Note: the PDK is modified. The flow below ran on IHP SG13G2 with a modified .lib file, in which the cells' delays, pin capacitances and power were randomly rescaled. The results are therefore not those of the original IHP SG13G2. The other PDK files (.lef, .gds, wire RC) are unchanged.

<file path="src/rtl/opendap_ap_mux.sv">
// rtl/opendap_ap_mux.sv - AP port multiplexer between the SW-DP and its access ports
//
// Shares the DP's single AP port between N_APS downstream access ports. A
// request is decoded by APSEL and forwarded combinationally to one AP. The
// in-flight AP is remembered until it completes. Read data is then held for
// the DP. Unmapped APSELs read as zero and ignore writes. Aborts go to the
// in-flight AP. An optional timeout force-completes a hung AP with an error.
//
// Ports:
//   swclk, rst_n             DP clock, asynchronous active-low reset
//   up_sel/up_addr/up_wdata  request from the DP (sel/addr valid on request cycle)
//   up_wen/up_ren            write/read request pulses
//   up_abort                 DAPABORT from the DP
//   up_rdata/up_rdy/up_err   response to the DP
//   dn_addr/dn_wdata         address and write data broadcast to all APs
//   dn_wen/dn_ren/dn_abort   one-hot per-AP request and abort strobes
//   dn_rdata/dn_rdy/dn_err   per-AP response, AP i at bit i / [32*i +: 32]
//   tmo_pulse                one-cycle pulse when a timeout completes a transfer

module opendap_ap_mux #(
  parameter int N_APS   = 4,
  parameter int TIMEOUT = 0,
  parameter int W_TMO   = 16
) (
  input  logic                  swclk,
  input  logic                  rst_n,
  input  logic [7:0]            up_sel,
  input  logic [5:0]            up_addr,
  input  logic [31:0]           up_wdata,
  input  logic                  up_wen,
  input  logic                  up_ren,
  input  logic                  up_abort,
  output logic [31:0]           up_rdata,
  output logic                  up_rdy,
  output logic                  up_err,
  output logic [5:0]            dn_addr,
  output logic [31:0]           dn_wdata,
  output logic [N_APS-1:0]      dn_wen,
  output logic [N_APS-1:0]      dn_ren,
  output logic [N_APS-1:0]      dn_abort,
  input  logic [32*N_APS-1:0]   dn_rdata,
  input  logic [N_APS-1:0]      dn_rdy,
  input  logic [N_APS-1:0]      dn_err,
  output logic                  tmo_pulse
);

  localparam int SEL_W = (N_APS > 1) ? $clog2(N_APS) : 1;
  // Counter value seen on the last BUSY cycle before the forced completion.
  localparam logic [W_TMO-1:0] TMO_LAST = (TIMEOUT > 0) ? W_TMO'(TIMEOUT - 1) : '0;

  typedef enum logic {IDLE, BUSY} state_t;

  state_t            state, state_nxt;
  logic [SEL_W-1:0]  cur_sel, cur_sel_nxt;
  logic [31:0]       rdata_q, rdata_q_nxt;
  logic [W_TMO-1:0]  tmo_cnt, tmo_cnt_nxt;

  logic              busy, req, mapped, accept, fwd, tmo_hit;
  logic              cur_rdy, cur_err;
  logic [31:0]       cur_rdata;
  logic [N_APS-1:0]  cur_oh, sel_oh;

  // Response of the in-flight AP and one-hot decodes of the current and requested APSEL.
  always_comb begin : ap_select
    cur_rdy   = 1'b0;
    cur_err   = 1'b0;
    cur_rdata = '0;
    cur_oh    = '0;
    sel_oh    = '0;
    for (int i = 0; i < N_APS; i++) begin
      if (cur_sel == SEL_W'(i)) begin
        cur_rdy   = dn_rdy[i];
        cur_err   = dn_err[i];
        cur_rdata = dn_rdata[32*i +: 32];
        cur_oh[i] = 1'b1;
      end
      if (up_sel == 8'(i)) begin
        sel_oh[i] = 1'b1;
      end
    end
  end

  assign busy   = (state == BUSY);
  assign req    = up_wen | up_ren;
  assign mapped = (up_sel < 8'(N_APS));
  // A new request is taken when idle or when the in-flight AP completes this cycle.
  // An abort in the same cycle always drops the request.
  assign accept = req && !up_abort && (!busy || cur_rdy);
  assign fwd    = accept && mapped;
  assign tmo_hit = (TIMEOUT > 0) && busy && !cur_rdy && (tmo_cnt == TMO_LAST);

  assign dn_addr   = up_addr;
  assign dn_wdata  = up_wdata;
  assign dn_wen    = (fwd && up_wen) ? sel_oh : '0;
  assign dn_ren    = (fwd && up_ren) ? sel_oh : '0;
  // A completing AP never sees an abort, even when DAPABORT coincides with its ready.
  assign dn_abort  = (busy && !cur_rdy && (up_abort || tmo_hit)) ? cur_oh : '0;
  assign tmo_pulse = tmo_hit;

  assign up_rdy   = busy ? (cur_rdy | tmo_hit) : 1'b1;
  assign up_err   = busy & ((cur_rdy & cur_err) | tmo_hit);
  assign up_rdata = busy ? cur_rdata : rdata_q;

  always_comb begin : next_state
    state_nxt   = state;
    cur_sel_nxt = cur_sel;
    rdata_q_nxt = rdata_q;
    tmo_cnt_nxt = tmo_cnt;

    if (busy) begin
      if (cur_rdy) begin
        rdata_q_nxt = cur_rdata;
        state_nxt   = IDLE;
      end else if (up_abort || tmo_hit) begin
        state_nxt   = IDLE;
      end else if (TIMEOUT > 0) begin
        tmo_cnt_nxt = tmo_cnt + 1'b1;
      end
    end

    // Evaluated after the completion path so a back-to-back request keeps BUSY
    // and an unmapped read overrides the data just captured.
    if (accept) begin
      if (mapped) begin
        state_nxt   = BUSY;
        cur_sel_nxt = up_sel[SEL_W-1:0];
        tmo_cnt_nxt = '0;
      end else if (up_ren) begin
        rdata_q_nxt = '0;
      end
    end
  end

  always_ff @(posedge swclk or negedge rst_n) begin : regs
    if (!rst_n) begin
      state   <= IDLE;
      cur_sel <= '0;
      rdata_q <= '0;
      tmo_cnt <= '0;
    end else begin
      state   <= state_nxt;
      cur_sel <= cur_sel_nxt;
      rdata_q <= rdata_q_nxt;
      tmo_cnt <= tmo_cnt_nxt;
    end
  end

endmodule

</file>
<file path="config.mk">
export PLATFORM = ihp-sg13g2
export DESIGN_NAME = opendap_ap_mux
export DESIGN_NICKNAME = d
export VERILOG_FILES = /design/src/rtl/opendap_ap_mux.sv
export SDC_FILE = /design/constraint.sdc
export NUM_CORES = 1
export LEC_CHECK = 0
export ABC_AREA = 1
export BUFFER_PORTS_ARGS = -buffer_cell sg13g2_buf_4
export CORE_ASPECT_RATIO = 1.1
export CORE_MARGIN = 17
export CORE_UTILIZATION = 26
export CTS_BUF_LIST = sg13g2_buf_4
export CTS_CLUSTER_DIAMETER = 50
export DETAILED_ROUTE_END_ITERATION = 8
export LIB_FILES = /design/modified/sg13g2_stdcell_typ_1p20V_25C.lib
export SETUP_SLACK_MARGIN = 0.4
export SLEW_MARGIN = 25
export SYNTH_ARGS = -nofsm -noshare
export SYNTH_HDL_FRONTEND = slang
export SYNTH_SLANG_ARGS = --single-unit
</file>
<file path="constraint.sdc">
create_clock -name swclk -period 2.2 [get_ports swclk]
set_input_delay 0.44 -clock swclk [delete_from_list [all_inputs] [get_ports swclk]]
set_output_delay 0.44 -clock swclk [all_outputs]
set_load 0.01 [all_outputs]
</file>
<file path="ihp-sg13g2_excerpts/config.mk">
# Some lines of ihp-sg13g2/config.mk
# A value set with ?= is a default, which the design's own settings replace.
export DONT_USE_CELLS += \
sg13g2_lgcp_1 \
sg13g2_sighold \
sg13g2_slgcp_1 \
sg13g2_dfrbp_2
export CORE_MARGIN ?= 17.5
export PLACE_DENSITY ?= 0.65
export MIN_ROUTING_LAYER    ?= Metal2
export MAX_ROUTING_LAYER    ?= Metal5
</file>
<file path="ihp-sg13g2_excerpts/tech.lef">
# Some lines of ihp-sg13g2/lef/sg13g2_tech.lef
LAYER Metal1
  TYPE ROUTING ;
  DIRECTION HORIZONTAL ;
  PITCH 0.42 ;
  WIDTH 0.16 ;
END Metal1
LAYER Metal2
  TYPE ROUTING ;
  DIRECTION VERTICAL ;
  PITCH 0.48 ;
  WIDTH 0.20 ;
END Metal2
LAYER Metal3
  TYPE ROUTING ;
  DIRECTION HORIZONTAL ;
  PITCH 0.42 ;
  WIDTH 0.20 ;
END Metal3
LAYER Metal4
  TYPE ROUTING ;
  DIRECTION VERTICAL ;
  PITCH 0.48 ;
  WIDTH 0.20 ;
END Metal4
LAYER Metal5
  TYPE ROUTING ;
  DIRECTION HORIZONTAL ;
  PITCH 0.42 ;
  WIDTH 0.20 ;
END Metal5
# Some lines of ihp-sg13g2/lef/sg13g2_stdcell.lef
SITE CoreSite
  CLASS CORE ;
  SIZE 0.48 BY 3.78 ;
END CoreSite
</file>
<file path="ihp-sg13g2_excerpts/setRC.tcl">
# Some lines of ihp-sg13g2/setRC.tcl
# Resistance in kohm and capacitance in pF, per um of wire. Final timing uses extracted values instead.
set_layer_rc -layer Metal2 -resistance 2.53519E-03 -capacitance 1.69121E-04
set_layer_rc -layer Metal3 -resistance 1.54329E-03 -capacitance 1.82832E-04
set_layer_rc -layer Metal4 -resistance 6.31424E-04 -capacitance 1.66454E-04
set_layer_rc -layer Metal5 -resistance 6.84051E-04 -capacitance 8.57431E-05
set_wire_rc -signal -resistance 2.07259E-03 -capacitance 1.73072E-04
set_wire_rc -clock -resistance 2.48603E-03 -capacitance 1.44812E-04
</file>
<file path="ihp-sg13g2_excerpts/modified/cells.lib">
/* Modified .lib (not the original IHP SG13G2 values) */
/* Excerpt of the modified library that the flow read. Cells: for some kinds of gate, the type with
   the most total area after synthesis (run 1). Some cells of the worst setup path after synthesis
   (run 1) are included. Some of that path's arcs have their delay table, with only the index points
   near the path's slews and loads. Further tables are examples, with their first few index points
   only. Other cells, attributes and tables are omitted. */
/* /design/modified/sg13g2_stdcell_typ_1p20V_25C.lib (modified) */
library (sg13g2_stdcell_typ_1p20V_25C) {
  delay_model : table_lookup;
  capacitive_load_unit (1,pf);
  leakage_power_unit : "1pW";
  time_unit : "1ns";
  voltage_unit : "1V";
  input_threshold_pct_fall : 50;
  input_threshold_pct_rise : 50;
  nom_voltage : 1.2;
  output_threshold_pct_fall : 50;
  output_threshold_pct_rise : 50;
  slew_lower_threshold_pct_fall : 20;
  slew_lower_threshold_pct_rise : 20;
  slew_upper_threshold_pct_fall : 80;
  slew_upper_threshold_pct_rise : 80;
  power_lut_template (POWER_7x7ds1) {
    variable_1 : input_transition_time;
    variable_2 : total_output_net_capacitance;
  }
  lu_table_template (TIMING_DELAY_7x7ds1) {
    variable_1 : input_net_transition;
    variable_2 : total_output_net_capacitance;
  }
  power_lut_template (passive_POWER_7x1ds1) {
    variable_1 : input_transition_time;
  }
  cell (sg13g2_a221oi_1) {
    area : 14.5152;
    cell_leakage_power : 149.963;
    pin (Y) {
      direction : "output";
      function : "!((A1*A2)+(B1*B2)+C1)";
      timing () {
        related_pin : "A1";
        timing_sense : negative_unate;
        timing_type : combinational;
        cell_rise (TIMING_DELAY_7x7ds1) {
          index_1 ("0.0186, 0.0966, 0.174");
          index_2 ("0.001, 0.0234, 0.039");
          values ( \
            "0.126012, 0.362673, 0.525007", \
            "0.159462, 0.398604, 0.561341", \
            "0.182677, 0.425689, 0.588772" \
          );
        }
      }
    }
    pin (A1) {
      direction : "input";
      capacitance : 0.0034412;
    }
    pin (A2) {
      direction : "input";
      capacitance : 0.00348287;
    }
    pin (B1) {
      direction : "input";
      capacitance : 0.00339245;
    }
    pin (B2) {
      direction : "input";
      capacitance : 0.00350388;
    }
    pin (C1) {
      direction : "input";
      capacitance : 0.00331284;
    }
  }
  cell (sg13g2_buf_1) {
    area : 7.2576;
    cell_leakage_power : 135.69;
    pin (X) {
      direction : "output";
      function : "A";
    }
    pin (A) {
      direction : "input";
      capacitance : 0.00174281;
    }
  }
  cell (sg13g2_buf_2) {
    area : 9.072;
    pin (X) {
      direction : "output";
      function : "A";
      timing () {
        related_pin : "A";
        timing_sense : positive_unate;
        timing_type : combinational;
        cell_fall (TIMING_DELAY_7x7ds1) {
          index_1 ("0.0186, 0.0966");
          index_2 ("0.001, 0.0468");
          values ( \
            "0.0848563, 0.17037", \
            "0.135287, 0.222607" \
          );
        }
      }
    }
    pin (A) {
      direction : "input";
      capacitance : 0.00201683;
    }
  }
  cell (sg13g2_dfrbpq_1) {
    area : 48.9888;
    cell_leakage_power : 847.457;
    pin (Q) {
      direction : "output";
      function : "IQ";
      timing () {
        related_pin : "CLK";
        timing_sense : non_unate;
        timing_type : rising_edge;
        cell_rise (TIMING_DELAY_7x7ds1) {
          index_1 ("0.0186, 0.0966");
          index_2 ("0.001, 0.0234, 0.039");
          values ( \
            "0.217274, 0.307963, 0.368172", \
            "0.269497, 0.360986, 0.421356" \
          );
        }
      }
    }
    pin (CLK) {
      direction : "input";
      capacitance : 0.00318513;
      internal_power () {
        rise_power (passive_POWER_7x1ds1) {
          index_1 ("0.0186, 0.0966");
          values ( \
            "0.0154655, 0.0149247" \
          );
        }
      }
    }
    pin (D) {
      direction : "input";
      capacitance : 0.00163256;
    }
    pin (RESET_B) {
      direction : "input";
      capacitance : 0.00584966;
    }
    ff (IQ,IQN) {
      clear : "RESET_B'";
      clocked_on : "CLK";
      next_state : "D";
    }
  }
  cell (sg13g2_inv_2) {
    area : 7.2576;
    cell_leakage_power : 222.942;
    pin (Y) {
      direction : "output";
      function : "!(A)";
      timing () {
        related_pin : "A";
        timing_sense : negative_unate;
        timing_type : combinational;
        cell_rise (TIMING_DELAY_7x7ds1) {
          index_1 ("0.0186, 0.0966, 0.174");
          index_2 ("0.001, 0.0468, 0.078");
          values ( \
            "0.0264651, 0.124767, 0.188773", \
            "0.049822, 0.18754, 0.254112", \
            "0.0611632, 0.236955, 0.311516" \
          );
        }
      }
    }
    pin (A) {
      direction : "input";
      capacitance : 0.00595862;
    }
  }
  cell (sg13g2_mux2_1) {
    area : 18.144;
    cell_leakage_power : 268.51;
    pin (X) {
      direction : "output";
      function : "(!S*A0)+(S*A1)";
      timing () {
        related_pin : "A0";
        timing_sense : positive_unate;
        timing_type : combinational;
        cell_rise (TIMING_DELAY_7x7ds1) {
          index_1 ("0.0186, 0.0966");
          index_2 ("0.001, 0.0234");
          values ( \
            "0.0878716, 0.166418", \
            "0.127371, 0.206288" \
          );
        }
      }
      internal_power () {
        related_pin : "S";
        rise_power (POWER_7x7ds1) {
          index_1 ("0.0186, 0.0966");
          index_2 ("0.001, 0.0234");
          values ( \
            "0.00925831, 0.00964652", \
            "0.00916514, 0.00953366" \
          );
        }
      }
    }
    pin (A0) {
      direction : "input";
      capacitance : 0.00255811;
    }
    pin (A1) {
      direction : "input";
      capacitance : 0.00265384;
    }
    pin (S) {
      direction : "input";
      capacitance : 0.00464629;
    }
  }
  cell (sg13g2_nand2_1) {
    area : 7.2576;
    cell_leakage_power : 151.117;
    pin (Y) {
      direction : "output";
      function : "!(A*B)";
      internal_power () {
        related_pin : "B";
        rise_power (POWER_7x7ds1) {
          index_1 ("0.0186, 0.0966, 0.174");
          index_2 ("0.001, 0.0234");
          values ( \
            "0.00293477, 0.00315674", \
            "0.00270525, 0.00295194", \
            "0.00288029, 0.00285916" \
          );
        }
      }
    }
    pin (A) {
      direction : "input";
      capacitance : 0.00294365;
    }
    pin (B) {
      direction : "input";
      capacitance : 0.00303768;
    }
  }
  cell (sg13g2_nand4_1) {
    area : 10.8864;
    pin (Y) {
      direction : "output";
      function : "!(A*B*C*D)";
      timing () {
        related_pin : "D";
        timing_sense : negative_unate;
        timing_type : combinational;
        cell_fall (TIMING_DELAY_7x7ds1) {
          index_1 ("0.0966, 0.174, 0.3294");
          index_2 ("0.001, 0.0234, 0.039");
          values ( \
            "0.10009, 0.266786, 0.379863", \
            "0.11638, 0.288361, 0.401933", \
            "0.140291, 0.325694, 0.442122" \
          );
        }
      }
    }
    pin (A) {
      direction : "input";
      capacitance : 0.00292845;
    }
    pin (B) {
      direction : "input";
      capacitance : 0.00307055;
    }
    pin (C) {
      direction : "input";
      capacitance : 0.00308965;
    }
    pin (D) {
      direction : "input";
      capacitance : 0.00305933;
    }
  }
  cell (sg13g2_nor2_1) {
    area : 7.2576;
    pin (Y) {
      direction : "output";
      function : "!(A+B)";
      timing () {
        related_pin : "A";
        timing_sense : negative_unate;
        timing_type : combinational;
        cell_rise (TIMING_DELAY_7x7ds1) {
          index_1 ("0.0186, 0.0966");
          index_2 ("0.001, 0.0234");
          values ( \
            "0.0528544, 0.217875", \
            "0.0826694, 0.25709" \
          );
        }
      }
    }
    pin (A) {
      direction : "input";
      capacitance : 0.00319271;
    }
    pin (B) {
      direction : "input";
      capacitance : 0.00306501;
    }
  }
  cell (sg13g2_nor2_2) {
    area : 10.8864;
    pin (Y) {
      direction : "output";
      function : "!(A+B)";
      timing () {
        related_pin : "B";
        timing_sense : negative_unate;
        timing_type : combinational;
        cell_rise (TIMING_DELAY_7x7ds1) {
          index_1 ("0.0186, 0.0966, 0.174");
          index_2 ("0.001, 0.0234");
          values ( \
            "0.0391367, 0.12514", \
            "0.064997, 0.167885", \
            "0.078304, 0.203632" \
          );
        }
      }
    }
    pin (A) {
      direction : "input";
      capacitance : 0.00609349;
    }
    pin (B) {
      direction : "input";
      capacitance : 0.00588454;
    }
  }
  cell (sg13g2_nor2b_1) {
    area : 9.072;
    cell_leakage_power : 231.859;
    pin (Y) {
      direction : "output";
      function : "!(A+!B_N)";
    }
    pin (A) {
      direction : "input";
      capacitance : 0.00306965;
    }
    pin (B_N) {
      direction : "input";
      capacitance : 0.00237923;
    }
  }
  cell (sg13g2_o21ai_1) {
    area : 9.072;
    cell_leakage_power : 119.042;
    pin (Y) {
      direction : "output";
      function : "!((A1+A2)*B1)";
      timing () {
        related_pin : "A1";
        timing_sense : negative_unate;
        timing_type : combinational;
        cell_rise (TIMING_DELAY_7x7ds1) {
          index_1 ("0.0186, 0.0966");
          index_2 ("0.001, 0.0234");
          values ( \
            "0.0661731, 0.221391", \
            "0.0943948, 0.253472" \
          );
        }
      }
    }
    pin (A1) {
      direction : "input";
      capacitance : 0.00296696;
    }
    pin (A2) {
      direction : "input";
      capacitance : 0.00293973;
    }
    pin (B1) {
      direction : "input";
      capacitance : 0.00282447;
    }
  }
  cell (sg13g2_tielo) {
    area : 7.2576;
    cell_leakage_power : 80.9872;
    pin (L_LO) {
      direction : "output";
      function : "0";
    }
  }
}
</file>
(results with the modified .lib)
**Word level (Yosys, flattened, before mapping)**

Cells that the tools add are included.

- Order comparisons: 1
- Equality and inequality tests: 6
- Mux-type cells: 35
- Bitwise logic cells: 3
- Reductions and logical operators: 14

Operator list:

| kind | count |
|---|---|
| 32-bit 2-to-1 mux | 10 |
| 1-bit 2-to-1 mux | 22 |
| 8-bit by 2-bit == test with 1-bit output, second input constant | 2 |
| 4-bit 2-to-1 mux | 3 |
| 8-bit by 1-bit == test with 1-bit output, second input constant | 1 |
| 8-bit logical NOT | 1 |
| 8-bit by 3-bit less-than comparator with 1-bit output, second input constant | 1 |
| 1-bit logical AND | 7 |
| 2-bit == test, second input constant | 2 |
| 1-bit logical NOT | 3 |
| 1-bit bitwise AND | 2 |
| 2-bit by 1-bit == test with 1-bit output, second input constant | 1 |
| 2-bit logical NOT | 1 |
| 2-bit AND reduction | 1 |
| 1-bit logical OR | 1 |
| 1-bit bitwise OR | 1 |

- Flip-flop bits (word level): 35
- Input port bits: 187
- Output and inout port bits: 85
- Logic and storage cells: 62

**Logic depth before layout (Yosys ltp)**

Gate-level depths: netlist (run 1).

- Depth after elaboration: 10
- Mapped depth: 12
- Gate-level depth less buffers: 10

**Least setup slack after synthesis (run 1)**

OpenSTA, ideal clock, no wires.

- Path kind: in2out
- From: in up_sel[4]
- To: out dn_ren[0]
- Arrival time: 1193 ps
- Required time: 1760 ps
- Setup slack: 567 ps
- Cell stages on the path: 6
- Buffers on the path: 1
- Path through: nor2_1 nand3_1 buf_2 nor2_2 nand4_1 nor2b_1

- Longest elaborated chain between the ends: 4
- Elaborated cells between the ends (all ways): 6
- Those cells by class: order compare: 1; mux: 2; reduce/logical: 3

Ends and longest elaborated chain:

| item | RTL line | source |
|---|---|---|
| from (decl) | 27 | `input logic [7:0] up_sel,` |
| 8-bit by 3-bit less-than comparator with 1-bit output | 85 | `assign mapped = (up_sel < 8'(N_APS));` |
| 1-bit logical AND | 89 | `assign fwd = accept && mapped;` |
| 1-bit logical AND | 95 | `assign dn_ren = (fwd && up_ren) ? sel_oh : '0;` |
| 4-bit 2-to-1 mux * | 95 |  |
| to (decl) | 39 | `output logic [N_APS-1:0] dn_ren,` |

Mark *: on every way between the ends. The rest lies on a longest branch, timed or not.

**Worst setup path after layout (run 1)**

- From: reg cur_sel[0]
- To: out dn_ren[2]

- Longest elaborated chain between the ends: 10
- Elaborated cells between the ends (all ways): 13
- Those cells by class: eq/ne: 3; mux: 5; reduce/logical: 5

Ends and longest elaborated chain:

| item | RTL line | source |
|---|---|---|
| from (decl) | 54 | `logic [SEL_W-1:0] cur_sel, cur_sel_nxt;` |
| from (signal assigned) | 142 | `cur_sel <= cur_sel_nxt;` |
| 2-bit logical NOT | 71 | `if (cur_sel == SEL_W'(i)) begin` |
| 1-bit 2-to-1 mux (3 in a row) | 71 |  |
| 1-bit 2-to-1 mux * | 71 |  |
| 1-bit logical OR * | 88 | `assign accept = req && !up_abort && (!busy \|\| cur_rdy);` |
| 1-bit logical AND * | 88 |  |
| 1-bit logical AND * | 89 |  |
| 1-bit logical AND * | 95 |  |
| 4-bit 2-to-1 mux * | 95 |  |

Marked as above.

**Cells and area after synthesis (run 1), for the excerpt's cell types**

Instances and area:

| library cell | count | area (µm²) |
|---|---|---|
| dfrbpq_1 | 35 | 1714.6 |
| nand2_1 | 140 | 1016.1 |
| mux2_1 | 32 | 580.6 |
| buf_1 | 57 | 413.7 |
| nand4_1 | 36 | 391.9 |
| inv_2 | 33 | 239.5 |
| buf_2 | 9 | 81.6 |
| nor2b_1 | 9 | 81.6 |
| nor2_1 | 8 | 58.1 |
| nor2_2 | 2 | 21.8 |
| o21ai_1 | 2 | 18.1 |
| a221oi_1 | 1 | 14.5 |
| tielo | 1 | 7.3 |
| other types (9) | 167 | 1887.0 |
| total | 532 | 6526.4 |

**Cell delays on the worst setup path before layout (run 1)**

OpenSTA, ideal clock, no wires.

- Path kind: in2out
- Input arrival: 0.4400 ns

Arcs:

| library cell | timing arc | transitions | input transition (ns) | fanout | output load (pF) | cell delay (ns) |
|---|---|---|---|---|---|---|
| nor2_1 | A->Y | fall->rise | 0.0000 | 1 | 0.0032 | 0.0615 |
| nand3_1 | C->Y | rise->fall | 0.0536 | 1 | 0.0020 | 0.0688 |
| buf_2 | A->X | fall->fall | 0.0438 | 6 | 0.0205 | 0.1378 |
| nor2_2 | B->Y | fall->rise | 0.0619 | 6 | 0.0190 | 0.1299 |
| nand4_1 | D->Y | rise->fall | 0.1259 | 4 | 0.0120 | 0.1888 |
| nor2b_1 | A->Y | fall->rise | 0.1550 | 1 | 0.0100 | 0.1667 |

- Arrival time: 1.1934 ns
- Required time: 1.7600 ns
- Setup slack: 0.5666 ns

(results with the modified .lib)
==> results.md, run 1 <==
Run status:
- The flow ran to the end, and the final reports show no timing, DRC or antenna violations.

Synthesis:
- Among all cell types in the netlist, the one instantiated most often is nand2_1.
- The commonest cells after synthesis are nand2_1 (140), nand3_1 (104), buf_1 (57).
- The number of nets in the synthesized netlist is 719.
- The prevailing post-synth register cell is dfrbpq_1.
- Summed over all instances, the cell type with the most area after synthesis is dfrbpq_1.
- Yosys attributes the largest share of cell area to dfrbpq_1 (26%), nand2_1 (16%), nand3_1 (14%).
- The number of warnings issued by yosys is 1.
- The share of the Yosys chip area taken by registers is 26.3%.
- The count of cell types in the netlist is 22.
- The area share of the leading cell type in the synthesized netlist is 26.3%.
- After technology mapping, the gate count stands at 532.
- The register bit count reported by yosys is 35.
- The synthesized cell area is 6530 um^2.
- The post-synthesis average cell area is 12.3 um^2.

Clock network:
- The clock tree synthesis step divided the H-tree into 3 levels.
- At the later pin of the worst-skew pair, clock insertion delay measures 0.34 ns.
- The clock tree from TritonCTS is built.
- The TritonCTS buffer count is 9.
- The clock net sink count is 35.
- The cell at the root of the clock tree is buf_4.
- After clock tree synthesis, the clock-pin slew on the worst setup and hold paths is 0.07 ns.
- The maximum root-to-sink buffer count is 2.

Die:
- For this design the top-level I/O count stands at 272.
- Once the floorplan was initialized, standard cells occupied 26.6% of the core.
- The die covers 37000 um^2.
- The core area is 24500 um^2.
- The tap cell instance count is 0.
- The site row count is 43.
- In this run the vertical extent of the chip is 200 um.
- The die width is 185 um.

Critical path:
- The number of cells on the worst reg-to-reg path is 18.
- For the worst setup path, the data required time is 1.76 ns.
- The arrival time at the worst endpoint is 1.74 ns.
- Walking the worst path, the cells encountered are buf_8 -> nand3_1 -> nand2_2 -> inv_4 -> nand3_1 -> buf_1 -> nand4_1 -> nor2b_1 -> buf_4.
- The cell with the largest stage delay on the worst path is dfrbpq_2.
- Along the worst path, the maximum fanout reaches 5.
- For this run, the slowest stage of the critical path takes 0.37 ns.
- The endpoint kind of the worst setup timing path is an output port.
- By instance count, the cell type seen most on the critical path is nand3_1.
- The launching element type of the critical path is a register.
- The critical setup path kind is reg2out.

STA:
- The routed design could run at a clock period as short as 2.18 ns.
- The worst setup margin is 0.0207 ns.
- The largest clock skew in the final design is 0.00891 ns.
- The number of max-fanout violations in the final report is 0.
- For the pin with the worst max-slew slack, the measured transition is 0.399 ns.
- The final max-slew violation count came to 0.
- The number of hold violations in the final report was 0.
- The final critical path takes up 99.1% of the cycle.
- Setup violations remaining at the end of the flow were counted as 0.
- In this run the tightest slew margin relative to its limit is 84.1%.
- Setup repair after global routing could not meet its margin everywhere.
- Final hold analysis gives a worst-case slack of 0.336 ns.
- The upper clock frequency limit is 459 MHz.

Pwr:
- VDD sags by at most 11.5 mV.
- The design draws 2.31 mW.
- The analysis attributes to cell leakage a power of 1360 nW.
- The areal power density over the cells is 226 nW/um^2.

Worst hold path:
- The path category of the worst min-delay check is in2reg.
- Counting instances, the worst hold path has a depth of 3.

Detailed routing:
- Before antenna repair, the detailed router went through 4 iterations.
- The routed length on Metal3 is 8640 um.
- Dividing the detail-routed wire length by the instance count gives 28.5 um.
- The residual antenna-violating net count after detailed routing is 0.
- Dividing the detail-routed via count by the number of cells gives 5.54.
- The vias after detailed routing is 4419.
- For this block, wires on Metal2 add up to 13400 um.
- The routed design has 22800 um of wire.
- The number of DRC violations after detailed-routing iteration 0 is 276.
- The Metal4 routed wirelength is 745 um.
- The remaining routing DRC violations is 0.

Layout:
- The final design instance area without fill is 10300 um^2.
- The share of post-route cells with drive strength above 1 is 43.6%.
- At the end of the flow the core is filled with cells to 41.8%.
- In the final design database the tool counted 982 nets.
- The number of diodes is 0.
- Compared with the post-synthesis result, the final layout area differs by 57.1%.

Placement:
- After detailed placement, the total cell area comes to 8920 um^2.
- Detailed placement ended at an HPWL of 18600 um.
- The routability-driven placement congestion ratio is 0.505.
- The count of buffers added on input and output ports is 194.
- The worst slack after detailed placement is 0.0766 ns.

Global route:
- The initial antenna violation count is 0.
- The first global-routing pass estimated 31500 um of wire.
- The total overflow reported by the global router is 0.
- Global routing used 7.80% of the available tracks.
- The via count of the first global-routing pass is 4291.
- The maximum number of pins on one net before global-route repair is 9.

Flow run:
- The max-capacitance violation count is 0.
[worst paths after layout]
check / start / slack (ns) / endpoint
min in group asynchronous: rst_n / 0.40 / rdata_q[3]$_DFF_PN0_
setup / recovery: cur_sel[0]$_DFFE_PN0P_ / 0.02 / dn_ren[2]
max in group asynchronous: rst_n / 1.10 / rdata_q[8]$_DFF_PN0_
hold / removal: up_sel[1] / 0.34 / cur_sel[1]$_DFFE_PN0P_
setup reg to reg: cur_sel[1]$_DFFE_PN0P_ / 0.10 / rdata_q[26]$_DFF_PN0_
hold reg to reg: rdata_q[12]$_DFF_PN0_ / 0.46 / rdata_q[12]$_DFF_PN0_
[layout by cell type, fill, tap and decap left out, drive strengths merged]
| cell | count |
|---|---|
| o21ai | 2 |
| a221oi | 1 |
| dfrbpq | 35 |
| tielo | 1 |
| buf | 342 |
| inv | 48 |
| mux2 | 32 |
| nor2b | 9 |
| nand2 | 173 |
| nand3 | 104 |
| nand4 | 36 |
| nor2 | 10 |
| nand3b | 1 |
| nor3 | 4 |
[stage by stage]
stage               instances  setup TNS (ns)
floorplan                 532               0
global placement          717               0
detailed placement        717               0
CTS                       776               0
global route              798           -1.14
finish                    798               0
[final cells by class]
type                    instances  area [um^2]
clock buffers                   9          131
repair buffers                333         4460
inverters                      43          323
fillers                      1581        14200
clock inverters                 5         27.2
flip-flops and latches         35         1720
multi-input cells             372         3580
tie cells                       1         7.26
[worst max-delay path, delay by kind of cell, from the launching register on]
kind / cells / cell delay [ns]
buffers and inverters: 4 / 0.52
DFF: 1 / 0.37
and+or+nand+nor: 5 / 0.53
[sequential cells by signal (all words and copies together), names as in the netlist]
| signal | count |
|---|---|
| rdata_q | 32 |
| busy | 1 |
| cur_sel | 2 |
[what timing repair did]
action                     in CTS  in global routing
hold buffers                    0                  0
pin swaps                      16                 20
setup buffers                  45                 22
resized for setup              75                 54
setup endpoints to repair      76                 78
[per-layer routing]
metal	part of all wire, %	GRT usage [%]	up-vias
Metal1	-	-	2268
Metal2	59	21.7	2008
Metal3	38	10.5	139
Metal4	3.3	0.193	4
Metal5	0.0088	0	-
[power by group]
group	switching (mW)	internal (mW)
clock	0.171	0.175
sequential	0.00744	1.21
combinational	0.299	0.449
total	0.477	1.84
[kinds of logic (layout without fill, tap and decap cells)]
family / after synthesis / in the layout / synth area share [%]
AOI/OAI and AO/OA: 3 / 3 / 0.500
buffers and inverters: 124 / 390 / 19.5
DFF: 35 / 35 / 26.3
muxes: 32 / 32 / 8.90
other: 1 / 1 / 0.111
and+or+nand+nor: 337 / 337 / 44.8
Note: power is estimated with default switching activity, not from simulation.
==> inputs of run 2 (changes only) <==
Clock period 2.2 ns to 2 ns, I/O delays scaled along.
(results with the modified .lib)
==> results.md, run 2 (synthesis results as in run 1) <==
Critical path:
- The number of cells on the worst reg-to-reg path is 16 (-2).
- The delay of the slowest cell on the worst path is 0.39 ns (+0.02 ns).
- The critical setup path kind is reg2reg.
- The critical path goes through nor2_2 -> buf_8 -> buf_16 -> nand2_2 -> nand4_1 -> buf_1 -> buf_2 -> buf_1 -> buf_1 -> buf_1 -> buf_1 -> buf_1 -> nand3_1 -> nand2_1 -> nand2_2 -> inv_2.
- For this design, the slowest cell found on the critical path is dfrbpq_2.
- STA classifies the critical path startpoint as a register.
- The cell occurring most often along the worst timing path is buf_1.
- The critical register-to-register path startpoint is cur_sel[0]$_DFFE_PN0P_.
- STA classifies the critical path endpoint as a register.
- In this run the critical register-to-register path is captured at rdata_q[28]$_DFF_PN0_.
- The maximum fanout count along the critical path came to 8 (+3).
- The arrival time at the worst endpoint is 2.23 ns (+0.49 ns).
- The data required time at the worst endpoint is 2.17 ns (+0.41 ns).
- The internal reg-to-reg setup slack is -0.06 ns (-0.16 ns).

Layout:
- The flip-flop count of the largest register, all copies and words added is 32 (unchanged).
- The non-filler instance count after layout is 820 (+2.8%).
- The utilization after layout came to 44.9% (+3.0 points).
- The number of diodes is 0 (unchanged).
- The top cell types in the final layout, fill and taps aside, are buf_4 (200), nand3_1 (104), nand2_1 (98).
- The share of post-route cells with drive strength above 1 is 47.9% (+4.3 points).
- rdata_q holds more flip-flops than any other register.
- The fill cell instance count of the final layout came to 1524 (-3.6%).
- The final design instance area without fill is 11000 um^2 (+7.2%).
- The net total in the final layout is 1004 (+2.2%).
- The library cell used most frequently in the layout, excluding fill and tap cells, is buf_4.
- The area of the multi-input gates was 3710 um^2 (+3.5%).
- Relative to the synthesized area, the layout overhead comes to 68.4%.
- The sequential cell area is 1720 um^2 (unchanged).

STA:
- The worst setup margin came to -0.0590 ns (-0.0797 ns).
- The final max-slew violation count is 0 (unchanged).
- The portion of the clock cycle consumed by the worst path in the final layout is 103%.
- The number of endpoints failing setup at the final stage is 29 (+29).
- The transition at the pin with the smallest max-transition slack is 0.348 ns (-0.0509 ns).
- Setup repair after global routing could not meet its margin everywhere.
- The number of max-fanout violations in the final report is 0 (unchanged).
- The worst slew slack as a fraction of its limit came to 86.1% (+2.0 points).
- For the finished layout, the period the worst path requires is 2.06 ns.
- The setup TNS is -0.859 ns (-0.859 ns).
- The upper clock frequency limit is 486 MHz.
- The number of hold violations in the final report is 0 (unchanged).
- The largest clock skew in the final design is 0.0102 ns (+0.00126 ns).

Run status:
- The final reports fail on negative setup slack.
- The flow ran to the end, but the final reports show violations.

Die:
- The overall die height is 200 um (unchanged).
- The site row count is 43 (unchanged).
- The core area is 24500 um^2 (unchanged).
- The floorplan die area is 37000 um^2 (unchanged).
- The tap cell instance count was 0 (unchanged).
- The effective utilization at floorplan is 26.6% (unchanged).
- The die width is 185 um (unchanged).
- The number of top-level design ports is 272 (unchanged).

Clock network:
- The count of hold buffers inserted by post-cts repair was 0 (unchanged).
- The clock transition time at the flip-flop clock pins of the worst setup and hold paths was 0.06 ns (about the same).
- The clock tree from TritonCTS is built.
- The clock latency on the worst-skew pair is 0.32 ns (-0.02 ns).
- The number of H-tree levels is 3 (unchanged).
- The TritonCTS buffer count is 9 (unchanged).
- The cell at the root of the clock tree is buf_4.
- The maximum root-to-sink buffer count was 2 (unchanged).
- The clock net sink count is 35 (unchanged).

Pwr:
- The standby leakage power is 1320 nW (-2.8%).
- The areal power density over the cells is 237 nW/um^2 (+4.8%).
- The maximum vdd drop was 5.81 mV (-49%).

Worst hold path:
- The path class of the tightest hold or removal check is in2reg.
- The startpoint identified for the worst hold timing path is up_sel[0].
- The worst hold path terminates at cur_sel[0]$_DFFE_PN0P_.
- The worst hold path cell count is 3 (unchanged).

Detailed routing:
- The number of DRC violations after detailed-routing iteration 0 is 240 (-13%).
- The vias after detailed routing is 4449 (+0.68%).
- The remaining routing DRC violations is 0 (unchanged).
- The routed wire length per instance is 28.4 um (-0.37%).
- The total detailed-routing wirelength is 23300 um (+2.4%).
- The detail-routed via count per cell is 5.43 (-2.0%).
- The number of iterations in the first detailed-routing pass was 4 (unchanged).
- The residual antenna-violating net count after detailed routing is 0 (unchanged).

Placement:
- The cell area after placement came to 8940 um^2 (+0.26%).
- The count of buffers inserted at the top-level ports came to 194 (unchanged).
- The routability-driven placement congestion ratio is 0.510 (+0.91%).
- The total placed cells including tap cells is 719 (+0.28%).
- The worst slack after detailed placement was -0.0405 ns (-0.117 ns).
- The HPWL reported at the end of detailed placement is 18800 um (+0.85%).

Global route:
- The wire length of the first global-routing pass was 32200 um (+2.0%).
- The initial antenna violation count came to 0 (unchanged).
- The via count of the first global-routing pass is 4374 (+1.9%).
- The total overflow reported by the global router is 0 (unchanged).
- The total routing usage reported by global routing is 7.88% (+0.074 points).
- The maximum number of pins on one net before global-route repair is 9 (unchanged).

Flow run:
- The max-capacitance violation count is 0 (unchanged).
## run 2: worst max-delay path, delay by kind of cell (launching register included)
kind / cells / cell delay (ns)
and+or+nand+nor: 6 / 0.44
buffers and inverters: 10 / 1.06
DFF: 1 / 0.39
## run 2: per-stage QoR
| stage | hold WS, ns | total power [mW] |
|---|---|---|
| 2_1_floorplan | 0.411 | 1.72 |
| 3_3_place_gp | 0.428 | 1.94 |
| 3_5_place_dp | 0.430 | 1.94 |
| 4_1_cts | 0.309 | 2.46 |
| 5_1_grt | 0.299 | 2.70 |
| 6_report | 0.317 | 2.60 |
## run 2: worst max-delay path by stage
stage / endpoint / startpoint / depth (start not counted) / slack, ns
finish: rdata_q[28]$_DFF_PN0_ / cur_sel[0]$_DFFE_PN0P_ / 16 / -0.06
global route: dn_ren[1] / cur_sel[1]$_DFFE_PN0P_ / 9 / -0.22
CTS: up_rdata[1] / cur_sel[0]$_DFFE_PN0P_ / 7 / -0.05
detailed placement: up_rdata[9] / cur_sel[0]$_DFFE_PN0P_ / 7 / -0.04
global placement: up_rdata[9] / cur_sel[0]$_DFFE_PN0P_ / 7 / 0.02
floorplan: dn_ren[0] / up_sel[4] / 6 / 0.45
## run 2: power breakdown
part	internal, mW	switching (mW)	total, mW
Combinational	0.549	0.327	0.877
Sequential	1.33	0.0100	1.34
Clock	0.193	0.188	0.382
## run 2: what timing repair did
item | 4_1_cts | 5_1_grt
resized for setup | 105 | 96
pin swaps | 34 | 49
hold endpoints to repair | 0 | 0
setup endpoints to repair | 72 | 80
setup buffers | 51 | 36
## run 2: layout make-up
class                   count  share of cell area [%]
multi-input cells         372                    33.7
clock buffers               9                    1.19
tie cells                   1                  0.0660
inverters                  43                    3.00
clock inverters             5                   0.248
repair buffers            355                    46.1
flip-flops and latches     35                    15.6
## run 2: metal layers
layer | vias up | track usage [%] | routed length, um
Metal1 | 2316 | - | -
Metal4 | 0 | 0.0725 | 889
Metal3 | 121 | 10.9 | 8650
Metal5 | - | 0 | 0
Metal2 | 2012 | 21.8 | 13800
